`src/rtl/mcp_src_launcher.sv`:
```
`default_nettype none
// ============================================================================
//  Module      : mcp_src_launcher
//  Description : Source-domain launcher for a multi-cycle-path bus
//                synchronizer. Accepts one word over valid/ready and
//                registers it onto unsync_bus. It then drives bus_enable
//                high for HOLD_CYCLES and low for GAP_CYCLES before it
//                accepts the next word.
//  Revision    : 1.0 - initial release
// ============================================================================
module mcp_src_launcher #(
   parameter int DATA_WIDTH  = 8,
   parameter int HOLD_CYCLES = 4,   // must be >= 1
   parameter int GAP_CYCLES  = 2    // must be >= 1
) (
   input  logic                  CLK,
   input  logic                  RST,
   input  logic [DATA_WIDTH-1:0] in_data,
   input  logic                  in_valid,
   output logic                  in_ready,
   output logic [DATA_WIDTH-1:0] unsync_bus,
   output logic                  bus_enable,
   output logic                  busy
);

   // Counter holds at most max(HOLD,GAP)-1; never narrower than one bit.
   localparam int MAX_CYC = (HOLD_CYCLES > GAP_CYCLES) ? HOLD_CYCLES : GAP_CYCLES;
   localparam int CNT_W   = (MAX_CYC > 1) ? $clog2(MAX_CYC) : 1;

   localparam logic [CNT_W-1:0] HOLD_LOAD = CNT_W'(HOLD_CYCLES - 1);
   localparam logic [CNT_W-1:0] GAP_LOAD  = CNT_W'(GAP_CYCLES - 1);
   localparam logic [CNT_W-1:0] CNT_ONE   = CNT_W'(1);

   typedef enum logic [1:0] {
      ST_IDLE = 2'b00,
      ST_HOLD = 2'b01,
      ST_GAP  = 2'b10
   } state_t;

   state_t           state;
   state_t           state_nxt;
   logic [CNT_W-1:0] cnt;
   logic [CNT_W-1:0] cnt_nxt;
   logic             accept;
   logic             enable_nxt;

   // Ready and busy decode from the state register only; in_valid only gates the load.
   assign in_ready = (state == ST_IDLE);
   assign busy     = (state != ST_IDLE);
   assign accept   = in_valid & in_ready;

   // Next-state, counter and next-enable decode for the IDLE/HOLD/GAP sequence.
   always_comb begin
      state_nxt  = ST_IDLE;
      cnt_nxt    = cnt;
      enable_nxt = 1'b0;
      case (state)
         ST_IDLE: begin
            if (accept) begin
               state_nxt  = ST_HOLD;
               cnt_nxt    = HOLD_LOAD;
               enable_nxt = 1'b1;
            end else begin
               state_nxt  = ST_IDLE;
            end
         end
         ST_HOLD: begin
            if (cnt == '0) begin
               state_nxt  = ST_GAP;
               cnt_nxt    = GAP_LOAD;
            end else begin
               state_nxt  = ST_HOLD;
               cnt_nxt    = cnt - CNT_ONE;
               enable_nxt = 1'b1;
            end
         end
         ST_GAP: begin
            if (cnt == '0) begin
               state_nxt  = ST_IDLE;
            end else begin
               state_nxt  = ST_GAP;
               cnt_nxt    = cnt - CNT_ONE;
            end
         end
         default: begin
            // Unreachable encoding: return to IDLE with a cleared counter.
            state_nxt  = ST_IDLE;
            cnt_nxt    = '0;
         end
      endcase
   end

   // State, counter and enable registers; the enable is a direct flop output so it cannot glitch.
   always_ff @(posedge CLK or negedge RST) begin
      if (!RST) begin
         state      <= ST_IDLE;
         cnt        <= '0;
         bus_enable <= 1'b0;
      end else begin
         state      <= state_nxt;
         cnt        <= cnt_nxt;
         bus_enable <= enable_nxt;
      end
   end

   // Launched word changes only on accept, so it is stable for the whole HOLD and GAP.
   always_ff @(posedge CLK or negedge RST) begin
      if (!RST) begin
         unsync_bus <= '0;
      end else if (accept) begin
         unsync_bus <= in_data;
      end
   end

endmodule
`default_nettype wire

```
`config.mk`:
```
export PLATFORM = ihp-sg13g2
export DESIGN_NAME = mcp_src_launcher
export DESIGN_NICKNAME = d
export VERILOG_FILES = /design/src/rtl/mcp_src_launcher.sv
export SDC_FILE = /design/constraint.sdc
export NUM_CORES = 1
export LEC_CHECK = 0
export BUFFER_PORTS_ARGS = -buffer_cell sg13g2_buf_2
export CORE_AREA = 20 20 83 86
export DETAILED_ROUTE_END_ITERATION = 12
export DIE_AREA = 0 0 103 106
export GPL_ROUTABILITY_DRIVEN = 1
export SLEW_MARGIN = 20
export SYNTH_ARGS = -nofsm -noshare
export SYNTH_HDL_FRONTEND = slang
export SYNTH_SLANG_ARGS = --single-unit
export TNS_END_PERCENT = 30
```
`constraint.sdc`:
```
create_clock -name CLK -period 2.1 [get_ports CLK]
set_input_delay 0.105 -clock CLK [delete_from_list [all_inputs] [get_ports CLK]]
set_output_delay 0.105 -clock CLK [all_outputs]
set_load 0.01 [all_outputs]
```
`ihp-sg13g2_excerpts/config.mk`:
```
# Excerpt of ihp-sg13g2/config.mk
# The design's config.mk overrides what is set with ?=.
export DONT_USE_CELLS += \
sg13g2_lgcp_1 \
sg13g2_sighold \
sg13g2_slgcp_1 \
sg13g2_dfrbp_2
export CORE_MARGIN ?= 17.5
export PLACE_DENSITY ?= 0.65
export MIN_ROUTING_LAYER    ?= Metal2
export MAX_ROUTING_LAYER    ?= Metal5
```
`ihp-sg13g2_excerpts/tech.lef`:
```
# Excerpt of ihp-sg13g2/lef/sg13g2_tech.lef
LAYER Metal1
  TYPE ROUTING ;
  DIRECTION HORIZONTAL ;
  PITCH 0.42 ;
  WIDTH 0.16 ;
END Metal1
LAYER Metal2
  TYPE ROUTING ;
  DIRECTION VERTICAL ;
  PITCH 0.48 ;
  WIDTH 0.20 ;
END Metal2
LAYER Metal3
  TYPE ROUTING ;
  DIRECTION HORIZONTAL ;
  PITCH 0.42 ;
  WIDTH 0.20 ;
END Metal3
LAYER Metal4
  TYPE ROUTING ;
  DIRECTION VERTICAL ;
  PITCH 0.48 ;
  WIDTH 0.20 ;
END Metal4
LAYER Metal5
  TYPE ROUTING ;
  DIRECTION HORIZONTAL ;
  PITCH 0.42 ;
  WIDTH 0.20 ;
END Metal5
# Excerpt of ihp-sg13g2/lef/sg13g2_stdcell.lef
SITE CoreSite
  CLASS CORE ;
  SIZE 0.48 BY 3.78 ;
END CoreSite
```
`ihp-sg13g2_excerpts/setRC.tcl`:
```
# Excerpt of ihp-sg13g2/setRC.tcl
# Resistance in kohm and capacitance in pF, per um of wire. Final timing uses extracted values instead.
set_layer_rc -layer Metal2 -resistance 2.53519E-03 -capacitance 1.69121E-04
set_layer_rc -layer Metal3 -resistance 1.54329E-03 -capacitance 1.82832E-04
set_layer_rc -layer Metal4 -resistance 6.31424E-04 -capacitance 1.66454E-04
set_layer_rc -layer Metal5 -resistance 6.84051E-04 -capacitance 8.57431E-05
set_wire_rc -signal -resistance 2.07259E-03 -capacitance 1.73072E-04
set_wire_rc -clock -resistance 2.48603E-03 -capacitance 1.44812E-04
```
`ihp-sg13g2_excerpts/cells.lib`:
```
/* Parts of the Liberty data used for synthesis and timing (excerpt, values as in the source).
   Cells: for some kinds of gate, the type with the most total area after synthesis. It also covers
   part of the worst setup path after synthesis. Some of that path's arcs have their delay table, in
   full. Of an arc's conditions, only those that set its delay on the path are kept. Other cells,
   attributes and tables are omitted. */
/* ihp-sg13g2/lib/sg13g2_stdcell_typ_1p20V_25C.lib */
library (sg13g2_stdcell_typ_1p20V_25C) {
  delay_model : table_lookup;
  capacitive_load_unit (1,pf);
  leakage_power_unit : "1pW";
  time_unit : "1ns";
  voltage_unit : "1V";
  nom_temperature : 25;
  nom_voltage : 1.2;
  operating_conditions (sg13g2_stdcell_typ_1p20V_25C) {
    process : 1;
    temperature : 25;
    voltage : 1.2;
  }
  lu_table_template (TIMING_DELAY_7x7ds1) {
    variable_1 : input_net_transition;
    variable_2 : total_output_net_capacitance;
  }
  cell (sg13g2_dfrbpq_1) {
    area : 48.9888;
    cell_leakage_power : 510.516;
    pin (Q) {
      direction : "output";
      function : "IQ";
      timing () {
        related_pin : "CLK";
        timing_sense : non_unate;
        timing_type : rising_edge;
        cell_fall (TIMING_DELAY_7x7ds1) {
          index_1 ("0.0186, 0.0966, 0.174, 0.3294, 0.6408, 1.263, 2.5074");
          index_2 ("0.001, 0.0234, 0.039, 0.0648, 0.108, 0.18, 0.3");
          values ( \
            "0.154285, 0.209118, 0.243731, 0.300859, 0.396453, 0.555453, 0.820278", \
            "0.191894, 0.246853, 0.281603, 0.338701, 0.434144, 0.593605, 0.857955", \
            "0.217177, 0.272107, 0.306819, 0.363899, 0.459339, 0.618299, 0.883161", \
            "0.253708, 0.308658, 0.343414, 0.400468, 0.495945, 0.654813, 0.919667", \
            "0.304544, 0.359502, 0.394272, 0.451322, 0.546755, 0.705678, 0.97054", \
            "0.373717, 0.428682, 0.463415, 0.520528, 0.615938, 0.774976, 1.03977", \
            "0.460282, 0.51517, 0.549932, 0.607023, 0.702482, 0.861511, 1.12629" \
          );
        }
      }
    }
    pin (CLK) {
      direction : "input";
      capacitance : 0.00276968;
      rise_capacitance : 0.00296935;
      fall_capacitance : 0.00253673;
    }
    pin (D) {
      direction : "input";
      capacitance : 0.00141962;
      rise_capacitance : 0.00140953;
      fall_capacitance : 0.00142972;
    }
    pin (RESET_B) {
      direction : "input";
      capacitance : 0.00508666;
      rise_capacitance : 0.00509659;
      fall_capacitance : 0.00507838;
    }
    ff (IQ,IQN) {
      clear : "RESET_B'";
      clocked_on : "CLK";
      next_state : "D";
    }
  }
  cell (sg13g2_mux2_1) {
    area : 18.144;
    cell_leakage_power : 246.339;
    pin (X) {
      direction : "output";
      function : "(!S*A0)+(S*A1)";
      timing () {
        related_pin : "S";
        timing_sense : negative_unate;
        timing_type : combinational;
        when : "(A0 * !A1)";
        cell_rise (TIMING_DELAY_7x7ds1) {
          index_1 ("0.0186, 0.0966, 0.174, 0.3294, 0.6408, 1.263, 2.5074");
          index_2 ("0.001, 0.0234, 0.039, 0.0648, 0.108, 0.18, 0.3");
          values ( \
            "0.115562, 0.184804, 0.228487, 0.300162, 0.420002, 0.619189, 0.950864", \
            "0.148863, 0.218209, 0.261906, 0.333675, 0.453421, 0.652689, 0.984593", \
            "0.169573, 0.238893, 0.282511, 0.354227, 0.473924, 0.673092, 1.00505", \
            "0.198968, 0.268352, 0.312032, 0.383808, 0.503451, 0.702602, 1.03451", \
            "0.239616, 0.309238, 0.352924, 0.424786, 0.544443, 0.743686, 1.07545", \
            "0.291374, 0.361519, 0.405289, 0.477068, 0.596893, 0.796155, 1.12786", \
            "0.354329, 0.426147, 0.46997, 0.541779, 0.661602, 0.861093, 1.19323" \
          );
        }
      }
    }
    pin (A0) {
      direction : "input";
      capacitance : 0.00278055;
      rise_capacitance : 0.00282301;
      fall_capacitance : 0.00273808;
    }
    pin (A1) {
      direction : "input";
      capacitance : 0.00288461;
      rise_capacitance : 0.0029269;
      fall_capacitance : 0.00284232;
    }
    pin (S) {
      direction : "input";
      capacitance : 0.00505031;
      rise_capacitance : 0.00509659;
      fall_capacitance : 0.00500403;
    }
  }
  cell (sg13g2_o21ai_1) {
    area : 9.072;
    cell_leakage_power : 126.64;
    pin (Y) {
      direction : "output";
      function : "!((A1+A2)*B1)";
    }
    pin (A1) {
      direction : "input";
      capacitance : 0.00337155;
      rise_capacitance : 0.00346418;
      fall_capacitance : 0.00327892;
    }
    pin (A2) {
      direction : "input";
      capacitance : 0.0033406;
      rise_capacitance : 0.00352754;
      fall_capacitance : 0.00315366;
    }
    pin (B1) {
      direction : "input";
      capacitance : 0.00320963;
      rise_capacitance : 0.00329962;
      fall_capacitance : 0.00311964;
    }
  }
}
```
# The excerpt's cells in the synthesized netlist
synth_cells_by_type:
  columns: ["cell_type", "count", "area_um2"]
  rows:
  - ["dfrbpq_1", 12, 587.9]
  - ["mux2_1", 8, 145.2]
  - ["o21ai_1", 4, 36.3]
  - ["other types (10)", 14, 123.4]
  - ["total", 38, 892.7]

# Worst setup path after synthesis, arc by arc
# Ideal clock, no wire load.
synth_launch:
  path_kind: "reg-to-reg"
  launch_clk_at_ns: 0.0000
synth_path_arcs:
  columns: ["cell_type", "pins", "edge_in_out", "input_transition_ns", "load_pF", "cell_delay_ns", "out_arrival_ns"]
  rows:
  - ["dfrbpq_1", "CLK->Q", "rise->fall", 0.0000, 0.0325, 0.2203, 0.2203]
  - ["nor2_2", "A->Y", "fall->rise", 0.1058, 0.0218, 0.1344, 0.3547]
  - ["nand2_2", "B->Y", "rise->fall", 0.1118, 0.0432, 0.1671, 0.5218]
  - ["mux2_1", "S->X", "fall->rise", 0.1413, 0.0014, 0.1621, 0.6839]
synth_capture:
  arrival_ns: 0.6839
  required_time_ns: 1.9818
  setup_slack_ns: 1.2979

==> results.cfg <==
[run_status]
status = complete, no violations

[place]
gp_congestion = 0.517
place_inst = 61
place_hpwl_mm = 1.41
post_dp_cell_area_mm2 = 0.00110
port_buffers = 21

[setup_path]
crit_arrival_ps = 1000
endpoint = unsync_bus[0]
worst_ep_required_time_ps = 2150
worst-path-max-fanout = 8
worstSetupPathType = reg -> reg
end_kind = register
r2r_start = state[0]
rr_worst_depth = 4
timing.rr.end = unsync_bus[0]
startpoint_type = register
r2r_slack_ps = 1150
startpoint = state[0]

[floorplanning]
core_area_mm2 = 0.00377
tap_cells = 0
pin_count = 22
rows = 16
start_util_pct = 23.7
die_w_um = 103
die_area_mm2 = 0.0109
die_y_um = 106

[sta]
rsz0062_at_grt = false
timing.setup.tns_ps = 0
drv_fanout = 0
tightest_slew_ps = 227
slew_headroom_pct = 91.0
max_freq_mhz = 1060
finalHoldViolations = 0
setup_viol = 0
skew_ps = 3.54
period_minus_slack_ps = 947
maxSlewViolCount = 0
finalCritPeriodShare_pct = 45.1

[cts]
htreeDepth = 1
clockBufferDepth = 2
clock_sinks = 12
cts_root_buffer = buf_2
cts_tree = done
numCtsBuffers = 3
clk_pin_slew_ps = 60
hold_buffers = 0
clkLatencyLatePin_ps = 170
cts_resized = 0
post-cts-setup-buffers = 0

[power]
leakagePower_nw = 170
ir_drop_v = 0.00220
power.density_mw_per_mm2 = 742

[drt]
first_iter_violations = 15
drc_errors = 0
vias = 346
wire_per_inst_um = 26.6
drt_first_pass_iters = 3
wirelength_mm = 1.70
viasPerCell = 5.41
drtAntennaViolNets = 0

[logic_synthesis]
synth_seq_cells = 12
yosys_warnings = 1
syn_nets = 49
yosysUniqueCellTypes = 13
yosysSeqAreaShare_pct = 65.9
avgSynthCellArea_um2 = 23.5
syn_inst = 38
syn_area_um2 = 893

[flow_run]
cap_violations = 0

[layout]
antenna_cells = 0
final_cells = 64
area_growth_pct = 26.0
drive_gt1_share_pct = 40.6
multi_input_area_um2 = 288
fillCellCount = 259
seq_area_um2 = 588
final_cell_mix = buf_2 (24), dfrbpq_1 (12), mux2_1 (8), o21ai_1 (4), inv_1 (3)
final_area_mm2 = 0.00112
final_util_pct = 29.8
final_common_cell = buf_2
fin_nets = 77

[global_routing]
grt_pass1_vias = 378
gr-total-overflow = 0
grt_pass1_wl_mm = 2.52
antenna_found_initial = 0
track_usage_pct = 2.35
grt_max_degree = 9

[worst_hold_path]
hp-class = in -> reg
## per-stage QoR
stage | hold slack, ps | setup WS [ps] | total power (W)
finish | 106 | 1150 | 0.000834
global placement | 280 | 1220 | 0.000771
CTS | 98.4 | 1150 | 0.000847
floorplan | 202 | 1300 | 0.000653
detailed placement | 294 | 1160 | 0.000776
global route | 101 | 1100 | 0.000882
## final cells by class
type / instances / share of cell area [%]
inverter: 3 / 1.45
multi-input combinational: 23 / 25.6
clock buffer: 3 / 2.42
timing repair buffer: 23 / 18.2
sequential: 12 / 52.3
## critical path, stage by stage, from the launching register on
cell	delay (ps)
dfrbpq_1	270
nor2_2	90
nand2_2	50
buf_1	210
mux2_1	210
## cell families after synthesis
kind of cell | share of synthesized area [%]
flops | 65.9
buf+inv | 1.83
compound gates | 7.52
mux | 16.3
simple gates | 8.54
## cell usage after synthesis
| cell type | count | area share [%] |
|---|---|---|
| a21o_1 | 1 | 1.4 |
| a21oi_1 | 2 | 2.0 |
| dfrbpq_1 | 12 | 66 |
| inv_1 | 3 | 1.8 |
| mux2_1 | 8 | 16 |
| nand2_1 | 1 | 0.81 |
| nand2_2 | 1 | 1.2 |
| nand2b_1 | 2 | 2.0 |
| nand3_1 | 1 | 1.0 |
| nand3b_1 | 1 | 1.4 |
| nor2_1 | 1 | 0.81 |
| nor2_2 | 1 | 1.2 |
| o21ai_1 | 4 | 4.1 |
## where the power goes
part | switching, W | total, W | internal [W]
sequential | 0.0000506 | 0.000512 | 0.000462
combinational | 0.000108 | 0.000250 | 0.000142
clock | 0.0000427 | 0.0000714 | 0.0000285
## registers in the layout, summed over array words and instances (netlist names)
signal,cells
state,2
unsync_bus,8
cnt,2
## worst min-delay path by stage
stage,startpoint,endpoint,slack [ps],depth (start not counted)
final,in_valid,cnt[1],110,3
after global routing,in_valid,cnt[1],100,3
after CTS,in_valid,cnt[1],100,3
after detailed placement,in_valid,cnt[1],290,3
after global placement,in_valid,cnt[1],280,3
after floorplan,RST,cnt[0],200,0
## routing by layer
layer,track usage [%],part of all wire (%),routed length [um],up-vias
Metal5,0,0,0,-
Metal4,0,0.29,5,0
Metal3,4.34,50,855,2
Metal2,5.15,49,840,152
Metal1,-,-,-,192
Power figures use the tool's default switching activity.
